**src/rtl/tucanos_pkg.sv**
```systemverilog
// Shared definitions for the tucanos context switcher: FSM states,
// watchdog code values, default OS entry address and index helpers.
package tucanos_pkg;

   typedef enum logic [2:0] {
      ST_IDLE     = 3'd0,
      ST_SAVE     = 3'd1,
      ST_REDIRECT = 3'd2,
      ST_OS_RUN   = 3'd3,
      ST_DISPATCH = 3'd4
   } state_t;

   // Watchdog codes carried on state_register
   localparam logic [31:0] INDEX_ONE   = 32'd1;
   localparam logic [31:0] INDEX_TWO   = 32'd2;
   localparam logic [31:0] INDEX_THREE = 32'd3;
   localparam logic [31:0] WAIT_ENABLE = 32'd4;
   localparam logic [31:0] HALT_ENABLE = 32'd5;

   localparam logic [11:0] OS_ENTRY_ADDR_DEFAULT = 12'd256;

   // Process index 1..3 maps to mask bit 0..2; index 0 (no process) maps to nothing
   function automatic logic [2:0] index_to_mask(input logic [1:0] idx);
      case (idx)
         2'd1:    return 3'b001;
         2'd2:    return 3'b010;
         2'd3:    return 3'b100;
         default: return 3'b000;
      endcase
   endfunction

endpackage

```
**src/rtl/tucanos_pc_table.sv**
```systemverilog
// Saved program counters of user processes 1..3.
// One synchronous write port, one combinational read port; index 0 is not a
// process, so writes to it are dropped and reads of it return zero.
module tucanos_pc_table #(
   parameter int ADDR_WIDTH = 12
) (
   input  logic                  clock,
   input  logic                  reset_n,
   input  logic                  write_en,
   input  logic [1:0]            write_index,
   input  logic [ADDR_WIDTH-1:0] write_data,
   input  logic [1:0]            read_index,
   output logic [ADDR_WIDTH-1:0] read_data
);

   logic [ADDR_WIDTH-1:0] entry_r [3];

   // Table storage: cleared on reset, one entry written per enabled cycle
   always_ff @(posedge clock or negedge reset_n) begin
      if (!reset_n) begin
         for (int i = 0; i < 3; i++) begin
            entry_r[i] <= '0;
         end
      end else if (write_en) begin
         case (write_index)
            2'd1:    entry_r[0] <= write_data;
            2'd2:    entry_r[1] <= write_data;
            2'd3:    entry_r[2] <= write_data;
            default: ;
         endcase
      end
   end

   // Combinational read of the addressed entry
   always_comb begin
      read_data = '0;
      case (read_index)
         2'd1:    read_data = entry_r[0];
         2'd2:    read_data = entry_r[1];
         2'd3:    read_data = entry_r[2];
         default: read_data = '0;
      endcase
   end

endmodule

```
**src/rtl/tucanos_context_switcher.sv**
```systemverilog
// Context switcher between watchdog, user processes and the OS.
// A watchdog request saves the running PC, records wait/halt/next-process
// information and jumps to the OS; an OS resume strobe dispatches a process
// from its saved PC.
// Optional feature: define CONTEXT_SWITCH_COUNT_EN to add the saturating
// 16-bit switch_count output counting dispatches.
module tucanos_context_switcher
   import tucanos_pkg::*;
#(
   parameter int                    ADDR_WIDTH    = 12,
   parameter int                    DATA_WIDTH    = 32,
   parameter logic [ADDR_WIDTH-1:0] OS_ENTRY_ADDR = ADDR_WIDTH'(OS_ENTRY_ADDR_DEFAULT)
) (
   input  logic                  clock,
   input  logic                  reset_n,
   input  logic                  jump_enabler,
   input  logic [DATA_WIDTH-1:0] state_register,
   input  logic [ADDR_WIDTH-1:0] program_counter,
   input  logic                  os_resume,
   input  logic [1:0]            resume_index,
   output logic                  jump_request,
   output logic [ADDR_WIDTH-1:0] jump_address,
   output logic [1:0]            current_index,
   output logic [1:0]            next_index,
   output logic [2:0]            waiting_mask,
   output logic [2:0]            halted_mask,
   output logic                  busy,
   output logic                  resume_error
`ifdef CONTEXT_SWITCH_COUNT_EN
   ,
   output logic [15:0]           switch_count
`endif
);

   state_t                state_r;
   state_t                state_next_s;
   logic                  jump_prev_r;
   logic [DATA_WIDTH-1:0] code_r;
   logic [1:0]            dispatch_index_r;
   logic [ADDR_WIDTH-1:0] table_read_s;

   logic rise_s;
   logic capture_s;
   logic save_s;
   logic redirect_s;
   logic dispatch_s;
   logic resume_ok_s;
   logic resume_bad_s;

   assign rise_s = jump_enabler & ~jump_prev_r;

   tucanos_pc_table #(
      .ADDR_WIDTH (ADDR_WIDTH)
   ) u_pc_table (
      .clock       (clock),
      .reset_n     (reset_n),
      .write_en    (save_s),
      .write_index (current_index),
      .write_data  (program_counter),
      .read_index  (dispatch_index_r),
      .read_data   (table_read_s)
   );

   // State register
   always_ff @(posedge clock or negedge reset_n) begin
      if (!reset_n) begin
         state_r <= ST_IDLE;
      end else begin
         state_r <= state_next_s;
      end
   end

   // Next-state decode and per-state action strobes
   always_comb begin
      state_next_s = state_r;
      capture_s    = 1'b0;
      save_s       = 1'b0;
      redirect_s   = 1'b0;
      dispatch_s   = 1'b0;
      resume_ok_s  = 1'b0;
      resume_bad_s = 1'b0;
      case (state_r)
         ST_IDLE: begin
            if (rise_s) begin
               capture_s    = 1'b1;
               state_next_s = ST_SAVE;
            end else begin
               state_next_s = ST_IDLE;
            end
         end
         ST_SAVE: begin
            save_s       = 1'b1;
            state_next_s = ST_REDIRECT;
         end
         ST_REDIRECT: begin
            redirect_s   = 1'b1;
            state_next_s = ST_OS_RUN;
         end
         ST_OS_RUN: begin
            // jump_enabler is deliberately not looked at while the OS runs
            if (os_resume) begin
               if ((resume_index != 2'd0) &&
                   ((index_to_mask(resume_index) & halted_mask) == 3'b000)) begin
                  resume_ok_s  = 1'b1;
                  state_next_s = ST_DISPATCH;
               end else begin
                  resume_bad_s = 1'b1;
                  state_next_s = ST_OS_RUN;
               end
            end else begin
               state_next_s = ST_OS_RUN;
            end
         end
         ST_DISPATCH: begin
            dispatch_s   = 1'b1;
            state_next_s = ST_IDLE;
         end
         default: begin
            state_next_s = ST_IDLE;
         end
      endcase
   end

   // Edge history, captured code and the index chosen by the OS
   always_ff @(posedge clock or negedge reset_n) begin
      if (!reset_n) begin
         jump_prev_r      <= 1'b0;
         code_r           <= '0;
         dispatch_index_r <= 2'd0;
      end else begin
         jump_prev_r <= jump_enabler;
         if (capture_s) begin
            code_r <= state_register;
         end
         if (resume_ok_s) begin
            dispatch_index_r <= resume_index;
         end
      end
   end

   // Registered jump strobe, target, status and error outputs
   always_ff @(posedge clock or negedge reset_n) begin
      if (!reset_n) begin
         jump_request <= 1'b0;
         jump_address <= '0;
         busy         <= 1'b0;
         resume_error <= 1'b0;
      end else begin
         jump_request <= redirect_s | dispatch_s;
         busy         <= (state_next_s != ST_IDLE);
         resume_error <= resume_bad_s;
         // Target holds between strobes
         if (redirect_s) begin
            jump_address <= OS_ENTRY_ADDR;
         end else if (dispatch_s) begin
            jump_address <= table_read_s;
         end
      end
   end

   // Process bookkeeping: running/proposed index and wait/halt masks
   always_ff @(posedge clock or negedge reset_n) begin
      if (!reset_n) begin
         current_index <= 2'd0;
         next_index    <= 2'd0;
         waiting_mask  <= 3'b000;
         halted_mask   <= 3'b000;
      end else if (save_s) begin
         if ((code_r == DATA_WIDTH'(INDEX_ONE)) ||
             (code_r == DATA_WIDTH'(INDEX_TWO)) ||
             (code_r == DATA_WIDTH'(INDEX_THREE))) begin
            next_index <= code_r[1:0];
         end else if (code_r == DATA_WIDTH'(WAIT_ENABLE)) begin
            waiting_mask <= waiting_mask | index_to_mask(current_index);
         end else if (code_r == DATA_WIDTH'(HALT_ENABLE)) begin
            halted_mask <= halted_mask | index_to_mask(current_index);
         end
      end else if (dispatch_s) begin
         current_index <= dispatch_index_r;
         waiting_mask  <= waiting_mask & ~index_to_mask(dispatch_index_r);
      end
   end

`ifdef CONTEXT_SWITCH_COUNT_EN
   // Saturating count of dispatches
   always_ff @(posedge clock or negedge reset_n) begin
      if (!reset_n) begin
         switch_count <= 16'd0;
      end else if (dispatch_s && (switch_count != 16'hFFFF)) begin
         switch_count <= switch_count + 16'd1;
      end
   end
`endif

endmodule

```
**config.mk**
```make
export PLATFORM = ihp-sg13g2
export DESIGN_NAME = tucanos_context_switcher
export DESIGN_NICKNAME = d
export VERILOG_FILES = /design/src/rtl/tucanos_pkg.sv /design/src/rtl/tucanos_pc_table.sv /design/src/rtl/tucanos_context_switcher.sv
export SDC_FILE = /design/constraint.sdc
export NUM_CORES = 1
export LEC_CHECK = 0
export BUFFER_PORTS_ARGS = -buffer_cell sg13g2_buf_2
export CORE_UTILIZATION = 45
export DETAILED_ROUTE_END_ITERATION = 10
export GPL_ROUTABILITY_DRIVEN = 1
export MAX_ROUTING_LAYER = Metal4
export PLACE_DENSITY = 0.68
export SLEW_MARGIN = 30
export SYNTH_ARGS = -nofsm -noshare
export SYNTH_HDL_FRONTEND = slang
export SYNTH_SLANG_ARGS = --single-unit
```
**constraint.sdc**
```tcl
create_clock -name clock -period 1.8 [get_ports clock]
set_input_delay 0.18 -clock clock [delete_from_list [all_inputs] [get_ports clock]]
set_output_delay 0.18 -clock clock [all_outputs]
set_load 0.1 [all_outputs]
```
==> metrics.txt, run 1 <==
DR pass1 iterations 4; sequential element share of the synthesized area 0.642; Avg Inst Size Synth 24.9 sq um; Setup WS pre-CTS 455 ps; syn nets 354; Worst Hold End code_r[23]; vias in the first global route 3,055; TritonCTS clock tree done; largest net degree at the start of global routing 17; initial antenna violation count 0; Max Clock Freq 732 MHz; Placement Rows 33; worst r2r src state_r[1]; Area growth, synth to finish 18.3%; hold slack 28.0 ps; r2r worst-path depth 5; Internal 0.00569 W; clk sinks 99; routed wl Metal4 140 microns; vias 2,693; RSZ-0062 raised after global routing no; io pins 75; final net count 475; Fill cells 853; Compound-Gate Fraction of Synth Area 0.0520; clk slew on worst S/H paths 40 ps; Lkg Pwr 506 nW; Die Span Y 165 microns; crit share post-route 0.758; total congestion overflow 0; placer congestion estimate 0.609; worst slew pin tran 340 ps; Metal3 WL 5810 microns; dpl hpwl 10,400 microns; Sw Share 0.236; Initial Utilization 0.469; outcome finished with violations; DIE WIDTH 165 microns; synthesized-area fraction occupied by and/or/nand/nor cells 0.0850; final critical-path required period 1370 ps; drt wl/cell 30.8 microns; Max-slew headroom 0.864; DR vias/cell 6.18; H-tree levels 4; Hold Violations, Final 0; final antenna-violating net count 0; post-synthesis register bit count 99; CORE AREA 16,100 sq um; CTS Buf Count 17; post-CTS resize count 0; number of cells on the worst hold path 2; Comb pwr share 0.220; DRT iter0 DRCs 91; power per cell area 832 nW/um^2; Routed Metal2 length 7480 microns; FF-to-FF setup slack 430 ps; Warnings, synthesis 1; Final TNS setup 0 ps; max incr delay on CP 290 ps; CP max stage cell and3_1; PnR worst setup slack 435 ps; worst skew pair latency 340 ps; mapped cell area 7560 sq um; # port buffers 74; DIE AREA 27,100 sq um; Final Max Slew Viols 0; Setup Buffers After CTS 0; part of the power in registers 0.613; total track usage 0.0971; mux cell area share after synthesis 0.200; Critical Path Source Type register; HP Start state_register[23]; maximum VDD drop 5330 uV; Critical Path End Type register; XOR/XNOR share of the synthesized area 0; # setup viols final 0; Well Taps 0; data arrival time of the critical path 1590 ps; Clock Path Buffers 2; Fin Clk Skew 3.39 ps; maxcap violations 0; number of remaining DRC errors 0; largest family of logic cells by synthesized area multiplexers; Worst Path Max Fanout 8; post-synthesis cell type count 26; violated checks fanout limit; HP Class in -> reg; Worst Path Required 2020 ps; R2R Path End code_r[31]; share of layout cells above drive strength 1 0.236; Cell Chain, Critical Path nor2_1 > and3_1 > buf_2 > buf_1 > mux2_1; Clock power frac 0.167; diode count 0; max-fanout violation count 1; wirelength, routed 13,400 microns; Mapped Cells 304; P_sw 0.00175 W; first-pass GRT wire length 20,800 microns; clk root buf buf_4; WS Path Type reg -> reg
==> sequential cells by signal, indices dropped and copies added, names as in the netlist <==
| name | count |
|---|---|
| busy | 1 |
| code_r | 32 |
| current_index | 2 |
| dispatch_index_r | 2 |
| halted_mask | 3 |
| jump_address | 12 |
| jump_prev_r | 1 |
| jump_request | 1 |
| next_index | 2 |
| resume_error | 1 |
| state_r | 3 |
| u_pc_table.entry_r | 36 |
| waiting_mask | 3 |
==> layout make-up <==
class	instances	area, sq um	share of cell area
Sequential cell	99	4850	0.543
Timing Repair Buffer	115	1030	0.116
Clock buffer	17	392	0.0438
Clock inverter	13	70.8	0.00792
Multi-Input combinational cell	183	2540	0.285
Inverter	9	49.0	0.00548
==> critical path, delay by kind of cell, from the launching register on <==
kind                   cells  cell delay [ps]
multiplexers               1              190
buffers and inverters      2              350
flip-flops                 1              230
AND/OR/NAND/NOR            2              470
==> worst max path at each step <==
| stage | cells after the start | end | startpoint | slack [ps] |
|---|---|---|---|---|
| after floorplan | 4 | u_pc_table.entry_r[25] | current_index[0] | 570 |
| final | 5 | code_r[31] | state_r[1] | 430 |
| after global routing | 5 | code_r[27] | state_r[1] | 310 |
| after global placement | 5 | code_r[26] | state_r[0] | 500 |
| after CTS | 5 | code_r[19] | state_r[1] | 430 |
| after detailed placement | 5 | code_r[24] | state_r[1] | 450 |
==> layout by cell type (no fill, tap or decap) <==
cell and instances:
mux2_1 82, nor4_1 1, buf_4 1, nand3_1 2, a21o_1 5, a22oi_1 17
and4_1 1, nor2_2 1, buf_8 16, a21oi_1 1, nor4_2 8, o21ai_1 15
or2_1 2, nor2_1 4, and3_1 1, buf_2 75, nor3_2 1, nand4_1 2
nand2b_1 8, nor3_1 1, inv_1 22, mux2_2 1, and2_1 4, dlygate4sd3_1 7
dfrbpq_1 99, buf_1 33, nand2_1 21, nor2b_1 5
==> through the flow <==
step / instance area [sq um] / instances / total power [W] / utilization
final: 8940 / 436 / 0.00744 / 0.555
after detailed placement: 8360 / 399 / 0.00623 / 0.519
after global routing: 8940 / 436 / 0.00776 / 0.555
after global placement: 8360 / 399 / 0.00617 / 0.519
after floorplan: 7560 / 304 / 0.00577 / -
after CTS: 8860 / 431 / 0.00748 / 0.550
==> power groups by stage <==
stage / Combinational, W / Clock [W] / Sequential [W]
finish: 0.00164 / 0.00124 / 0.00456
detailed placement: 0.00163 / 0 / 0.00460
global route: 0.00178 / 0.00135 / 0.00464
global placement: 0.00160 / 0 / 0.00457
floorplan: 0.000999 / 0 / 0.00477
CTS: 0.00165 / 0.00126 / 0.00457
==> layer usage <==
layer	part of all wire	global-route usage
Metal5	0	-
Metal4	0.010	0
Metal3	0.43	0.107
Metal2	0.56	0.181
==> timing repair <==
item | 4_1_cts | 5_1_grt
hold endpoints to repair | 2 | 5
hold buffers | 2 | 5
setup endpoints to repair | 0 | 0
==> synth_stat cells <==
master     n  area share
nor4_2     8       0.023
or2_1      2      0.0024
dfrbpq_1  99        0.64
buf_1      5      0.0048
nor2_1     4      0.0038
mux2_1    82        0.20
a21o_1     5      0.0084
inv_1      9      0.0065
buf_2      7      0.0084
nor3_1     1      0.0012
a21oi_1    1      0.0012
and4_1     1      0.0019
o21ai_1   15       0.018
a22oi_1   17       0.024
nor2_2     1      0.0014
mux2_2     1      0.0026
nand2b_1   8      0.0096
nor4_1     1      0.0014
and3_1     1      0.0017
nor3_2     1      0.0022
and2_1     4      0.0048
buf_4      1      0.0019
nand4_1    2      0.0029
nand3_1    2      0.0024
nand2_1   21       0.020
nor2b_1    5      0.0060
==> logic make-up after synthesis <==
logic type,after synthesis
mux,83
simple gates,62
flops,99
buf+inv,22
compound gates,38
Note: power is estimated with default switching activity, not from simulation.
==> run 2, diff against run 1 <==
PLACE_DENSITY = 0.71   (was 0.68)
clock period = 1.2 ns   (was 1.8 ns; I/O delays follow)
==> run 2 against run 1 <==
Compared with the run above: via count is 9.1% higher; sequential share of layout area is 4.6 points lower; power up 52%; largest power group unchanged; wire length is 3.0% higher; the flow still finishes with violations (fanout limit); worst hold slack gained 83 ps; critical path depth is 1 higher; maximum frequency up 22%; cell count is 12% higher; register-to-register slack worse by 350 ps; clock-buffer cell count unchanged.
==> metrics.txt, run 2 (synthesis gave the netlist of run 1 again) <==
outcome finished with violations; violated checks fanout limit; Max Clock Freq 896 MHz; clk slew on worst S/H paths 40 ps; DRT iter0 DRCs 103; initial antenna violation count 0; # port buffers 74; max-fanout violation count 1; DR vias/cell 6.01; Final TNS setup 0 ps; Crit path max-delay family simple AND/OR/NAND/NOR gates; largest net degree at the start of global routing 17; Placed Cells 411; DIE AREA 27,100 sq um; hold slack 111 ps; Worst Path Required 1410 ps; post-route cell area 9780 sq um; WS Path Type reg -> reg; placer congestion estimate 0.606; leading cell type in the layout, fill and taps excluded dfrbpq_1; most flop-heavy register u_pc_table.entry_r; Metal3 WL 5910 microns; Routed Metal2 length 7660 microns; diode count 0; CTS Buf Count 17; Clock Path Buffers 2; first-pass GRT wire length 21,700 microns; Die Span Y 165 microns; number of remaining DRC errors 0; Hold Violations, Final 0; count of buffer and inverter cells on the critical path 1; DR pass1 iterations 4; H-tree levels 4; Initial Utilization 0.469; final critical-path required period 1120 ps; crit share post-route 0.930; Worst Path Max Fanout 3; TritonCTS clock tree done; Final Max Slew Viols 0; share of layout cells above drive strength 1 0.241; most frequent cell on the critical path nor4_2; Lkg Pwr 479 nW; wirelength, routed 13,800 microns; # setup viols final 0; HP Class in -> async; r2r worst-path depth 6; power per cell area 1160 nW/um^2; routed wl Metal4 254 microns; Fill cells 752; final net count 528; Cell Chain, Critical Path nor4_2 > nand4_1 > buf_2 > nor4_2 > nand2b_1 > a22oi_1; final antenna-violating net count 0; CORE AREA 16,100 sq um; Setup Buffers After CTS 0; most frequent cells in the layout dfrbpq_1 (97), mux2_1 (82), buf_2 (82); Critical Path End Type register; total congestion overflow 0; R2R Path End waiting_mask[1]; maxcap violations 0; clk sinks 99; worst slew pin tran 237 ps; data arrival time of the critical path 1320 ps; Cell Count, Final, Fillers Out 489; top sig layer Metal4; Max-slew headroom 0.905; vias in the first global route 3,204; RSZ-0062 raised after global routing no; Fin Clk Skew 4.86 ps; worst skew pair latency 340 ps; total track usage 0.0991; worst r2r src code_r[11]; Well Taps 0; clk root buf buf_4; Critical Path Source Type register; DIE WIDTH 165 microns; maximum VDD drop 17,700 uV; vias 2,937; Area growth, synth to finish 29.5%; drt wl/cell 28.3 microns; io pins 75; max reg flops 36; FF-to-FF setup slack 80 ps; CP max stage cell dfrbpq_1; dpl hpwl 10,300 microns; max incr delay on CP 190 ps; registers with the most flip-flops u_pc_table.entry_r x36, code_r x32, jump_address x12; Placement Rows 33; Post-DP Area 8520 sq um
==> run 2: how the worst max path moves through the flow <==
stage	startpoint	endpoint	slack, ps	cells after the start
3_3_place_gp	code_r[22]	next_index[0]	60	5
3_5_place_dp	code_r[22]	waiting_mask[1]	40	5
5_1_grt	code_r[5]	waiting_mask[1]	0.9	6
6_report	code_r[11]	waiting_mask[1]	80	6
4_1_cts	code_r[23]	waiting_mask[1]	40	5
2_1_floorplan	halted_mask[0]	dispatch_index_r[1]	40	4
==> run 2: power by group <==
group / internal (W) / switching, W
clock: 0.00104 / 0.000823
sequential: 0.00628 / 0.000537
combinational: 0.00135 / 0.00129
total: 0.00868 / 0.00265
==> run 2: repair_timing <==
item,in CTS,in global routing
resized for setup,0,4
setup endpoints to repair,0,8
hold endpoints to repair,72,1
hold buffers,47,1
==> run 2: area by class of cell <==
| cell class | count | area (sq um) | share of cell area |
|---|---|---|---|
| flip-flops and latches | 99 | 4850 | 0.496 |
| clock buffers | 17 | 392 | 0.0401 |
| multi-input cells | 183 | 2560 | 0.261 |
| clock inverters | 13 | 70.8 | 0.00723 |
| repair buffers | 168 | 1860 | 0.190 |
| inverters | 9 | 49.0 | 0.00501 |
==> run 2: per-layer routing <==
| metal | vias to the layer above | GRT usage |
|---|---|---|
| Metal1 | 1531 | - |
| Metal2 | 1370 | 0.186 |
| Metal3 | 36 | 0.109 |
| Metal4 | 0 | 0 |
| Metal5 | - | - |
==> run 2: stage by stage <==
stage / power [W] / util / setup slack [ps]
after floorplan: 0.00865 / - / 40.7
after detailed placement: 0.00940 / 0.529 / 44.3
after CTS: 0.0114 / 0.605 / 36.2
final: 0.0113 / 0.607 / 84.1
after global placement: 0.00932 / 0.529 / 62.3
after global routing: 0.0118 / 0.607 / 0.938
==> run 3, diff against run 2 <==
ABC_AREA = 1   (was default)
PLACE_DENSITY = 0.7   (was 0.71)
==> run 3 against run 2 <==
Compared with the run above: the flow still finishes with violations (fanout limit); synthesized area is 2.6% higher; sequential share of layout area decreased by 0.10 points; design area up 0.13%; register-to-register slack better by 50 ps; flip-flop and latch count stayed put; power shrank 0.92%; sequential power decreased by 0.7%; first-iteration DRC count up 78%; clock power barely moved; worst hold slack worse by 99 ps; combinational power fell by 2%; core utilization shrank 2.4 points; critical path type unchanged; largest cell class unchanged.
==> metrics.txt, run 3 <==
share of layout cells above drive strength 1 0.194; Post-synth top flop dfrbpq_1; DR pass1 iterations 4; FF-to-FF setup slack 140 ps; Commonest cells post-synth nand2_1 (116), dfrbpq_1 (99), o21ai_1 (55); DIE WIDTH 166 microns; registers with the most flip-flops u_pc_table.entry_r x36, code_r x32, jump_address x12; diode count 0; routed wl Metal4 266 microns; io pins 75; vias in the first global route 3,516; Avg Inst Size Synth 18.0 sq um; DRT iter0 DRCs 183; mux cell area share after synthesis 0.0679; DR vias/cell 5.47; Routed Metal2 length 7900 microns; maxcap violations 0; Die Span Y 166 microns; number of remaining DRC errors 0; most flop-heavy register u_pc_table.entry_r; clk slew on worst S/H paths 40 ps; power per cell area 1150 nW/um^2; total track usage 0.0973; H-tree levels 4; Well Taps 0; Fin Clk Skew 4.97 ps; worst r2r src state_r[0]; Critical Path Source Type register; first-pass GRT wire length 22,400 microns; hold slack 12.2 ps; top cells by area, synth dfrbpq_1 (63%), nand2_1 (11%), mux2_1 (6.8%); crit share post-route 0.887; XOR/XNOR share of the synthesized area 0; Max-slew headroom 0.912; Lkg Pwr 510 nW; Max Clock Freq 939 MHz; max-fanout violation count 1; maximum VDD drop 31,900 uV; mapped cell area 7750 sq um; CTS Buf Count 17; Critical Path End Type register; dpl hpwl 10,100 microns; Placement Rows 34; wirelength, routed 13,900 microns; post-synthesis cell type count 24; Initial Utilization 0.462; Compound-Gate Fraction of Synth Area 0.0775; vias 3,299; data arrival time of the critical path 1260 ps; top cell type's share of synthesized area 0.626; Warnings, synthesis 1; post-synthesis register bit count 99; clk root buf buf_4; Area growth, synth to finish 26.4%; Comb pwr share 0.232; total congestion overflow 0; DIE AREA 27,600 sq um; leading cell type in the layout, fill and taps excluded nand2_1; initial antenna violation count 0; Worst Path Max Fanout 8; CORE AREA 16,800 sq um; WS Path Type reg -> reg; final antenna-violating net count 0; synthesized-area fraction occupied by and/or/nand/nor cells 0.179; Internal 0.00835 W; placer congestion estimate 0.629; Clock power frac 0.164; Clock Path Buffers 2; Metal3 WL 5690 microns; # setup viols final 0; Mapped Cells 431; worst slew pin tran 220 ps; Setup Buffers After CTS 0; sequential element share of the synthesized area 0.626; R2R Path End u_pc_table.entry_r[6]; outcome finished with violations; Worst Hold End u_pc_table.entry_r[3]; syn nets 481; part of the power in registers 0.604; largest family of logic cells by synthesized area simple AND/OR/NAND/NOR gates; P_sw 0.00287 W; most frequent cells in the layout nand2_1 (115), dfrbpq_1 (99), buf_2 (86); final critical-path required period 1060 ps; largest net degree at the start of global routing 17; RSZ-0062 raised after global routing no; # port buffers 74; number of cells on the worst hold path 3; Final Max Slew Viols 0; Sw Share 0.256; Hold Violations, Final 0; violated checks fanout limit; Worst Path Required 1400 ps; top-count cell post-synth nand2_1; r2r worst-path depth 5; HP Class in -> reg; top sig layer Metal4; area leader, netlist dfrbpq_1; clk sinks 99; max reg flops 36; TritonCTS clock tree done; drt wl/cell 23.0 microns; worst skew pair latency 330 ps; Final TNS setup 0 ps; HP Start program_counter[3]; final net count 642
## run 3: cell types whose count changed after synthesis, moves of 5 or more
| cell | change |
|---|---|
| a21o_1 | -5 |
| nand3_1 | +13 |
| nand2_2 | +5 |
| a22oi_1 | -14 |
| nor2_1 | +21 |
| nor4_2 | -8 |
| nand2_1 | +95 |
| a21oi_1 | +5 |
| o21ai_1 | +40 |
| inv_1 | +34 |
| mux2_1 | -53 |
## run 3: per-layer routing
metal | GRT usage | vias to the layer above
Metal5 | - | -
Metal2 | 0.186 | 1455
Metal1 | - | 1797
Metal4 | 0.00115 | 0
Metal3 | 0.103 | 47
## run 3: timing repair
item | 4_1_cts | 5_1_grt
endpoints found under the hold margin | 43 | 3
hold buffers | 39 | 3
endpoints found under the setup margin | 0 | 3
resized for setup | 0 | 1
## run 3: worst max-delay path by stage
stage | from | end | slack, ps | cells past startpoint
2_1_floorplan | current_index[0] | u_pc_table.entry_r[25] | 60 | 4
3_3_place_gp | code_r[20] | waiting_mask[1] | 160 | 9
3_5_place_dp | code_r[20] | waiting_mask[1] | 120 | 9
4_1_cts | code_r[20] | waiting_mask[1] | 100 | 9
5_1_grt | code_r[20] | waiting_mask[0] | 0.3 | 9
6_report | state_r[0] | u_pc_table.entry_r[6] | 140 | 5
## run 3: cell type report
class / count / area [sq um]
clock inverters: 13 / 70.8
inverters: 45 / 252
flip-flops and latches: 99 / 4850
multi-input cells: 272 / 2510
clock buffers: 17 / 392
fillers: 862 / 6980
repair buffers: 157 / 1720
## run 3: cells by family (layout without fill, tap and decap cells)
logic type             Yosys count  after routing
flip-flops                      99             99
multiplexers                    29             29
AND/OR/NAND/NOR                178            178
buffers and inverters           60            232
AO/OA/AOI/OAI                   65             65
## run 3: power by group through the flow
stage | clock network [W] | registers (W) | logic [W]
2_1_floorplan | 0 | 0.00724 | 0.00136
3_3_place_gp | 0 | 0.00679 | 0.00246
3_5_place_dp | 0 | 0.00683 | 0.00251
4_1_cts | 0.00188 | 0.00678 | 0.00261
5_1_grt | 0.00201 | 0.00690 | 0.00287
6_report | 0.00184 | 0.00677 | 0.00260
## run 3: critical path: stages, from the launching register on
cell	delay [ps]
dfrbpq_1	240
nand2_2	80
nor2_2	160
nand2_2	160
buf_1	180
o21ai_1	110
## run 3: metrics by stage
step | instances | power [W] | cell area, sq um | utilization | setup WS, ps
global placement | 531 | 0.00925 | 8640 | 0.515 | 157
global route | 603 | 0.0118 | 9800 | 0.584 | 0.301
floorplan | 431 | 0.00860 | 7750 | - | 64.4
CTS | 600 | 0.0113 | 9740 | 0.581 | 103
detailed placement | 531 | 0.00934 | 8640 | 0.515 | 117
finish | 603 | 0.0112 | 9800 | 0.584 | 135
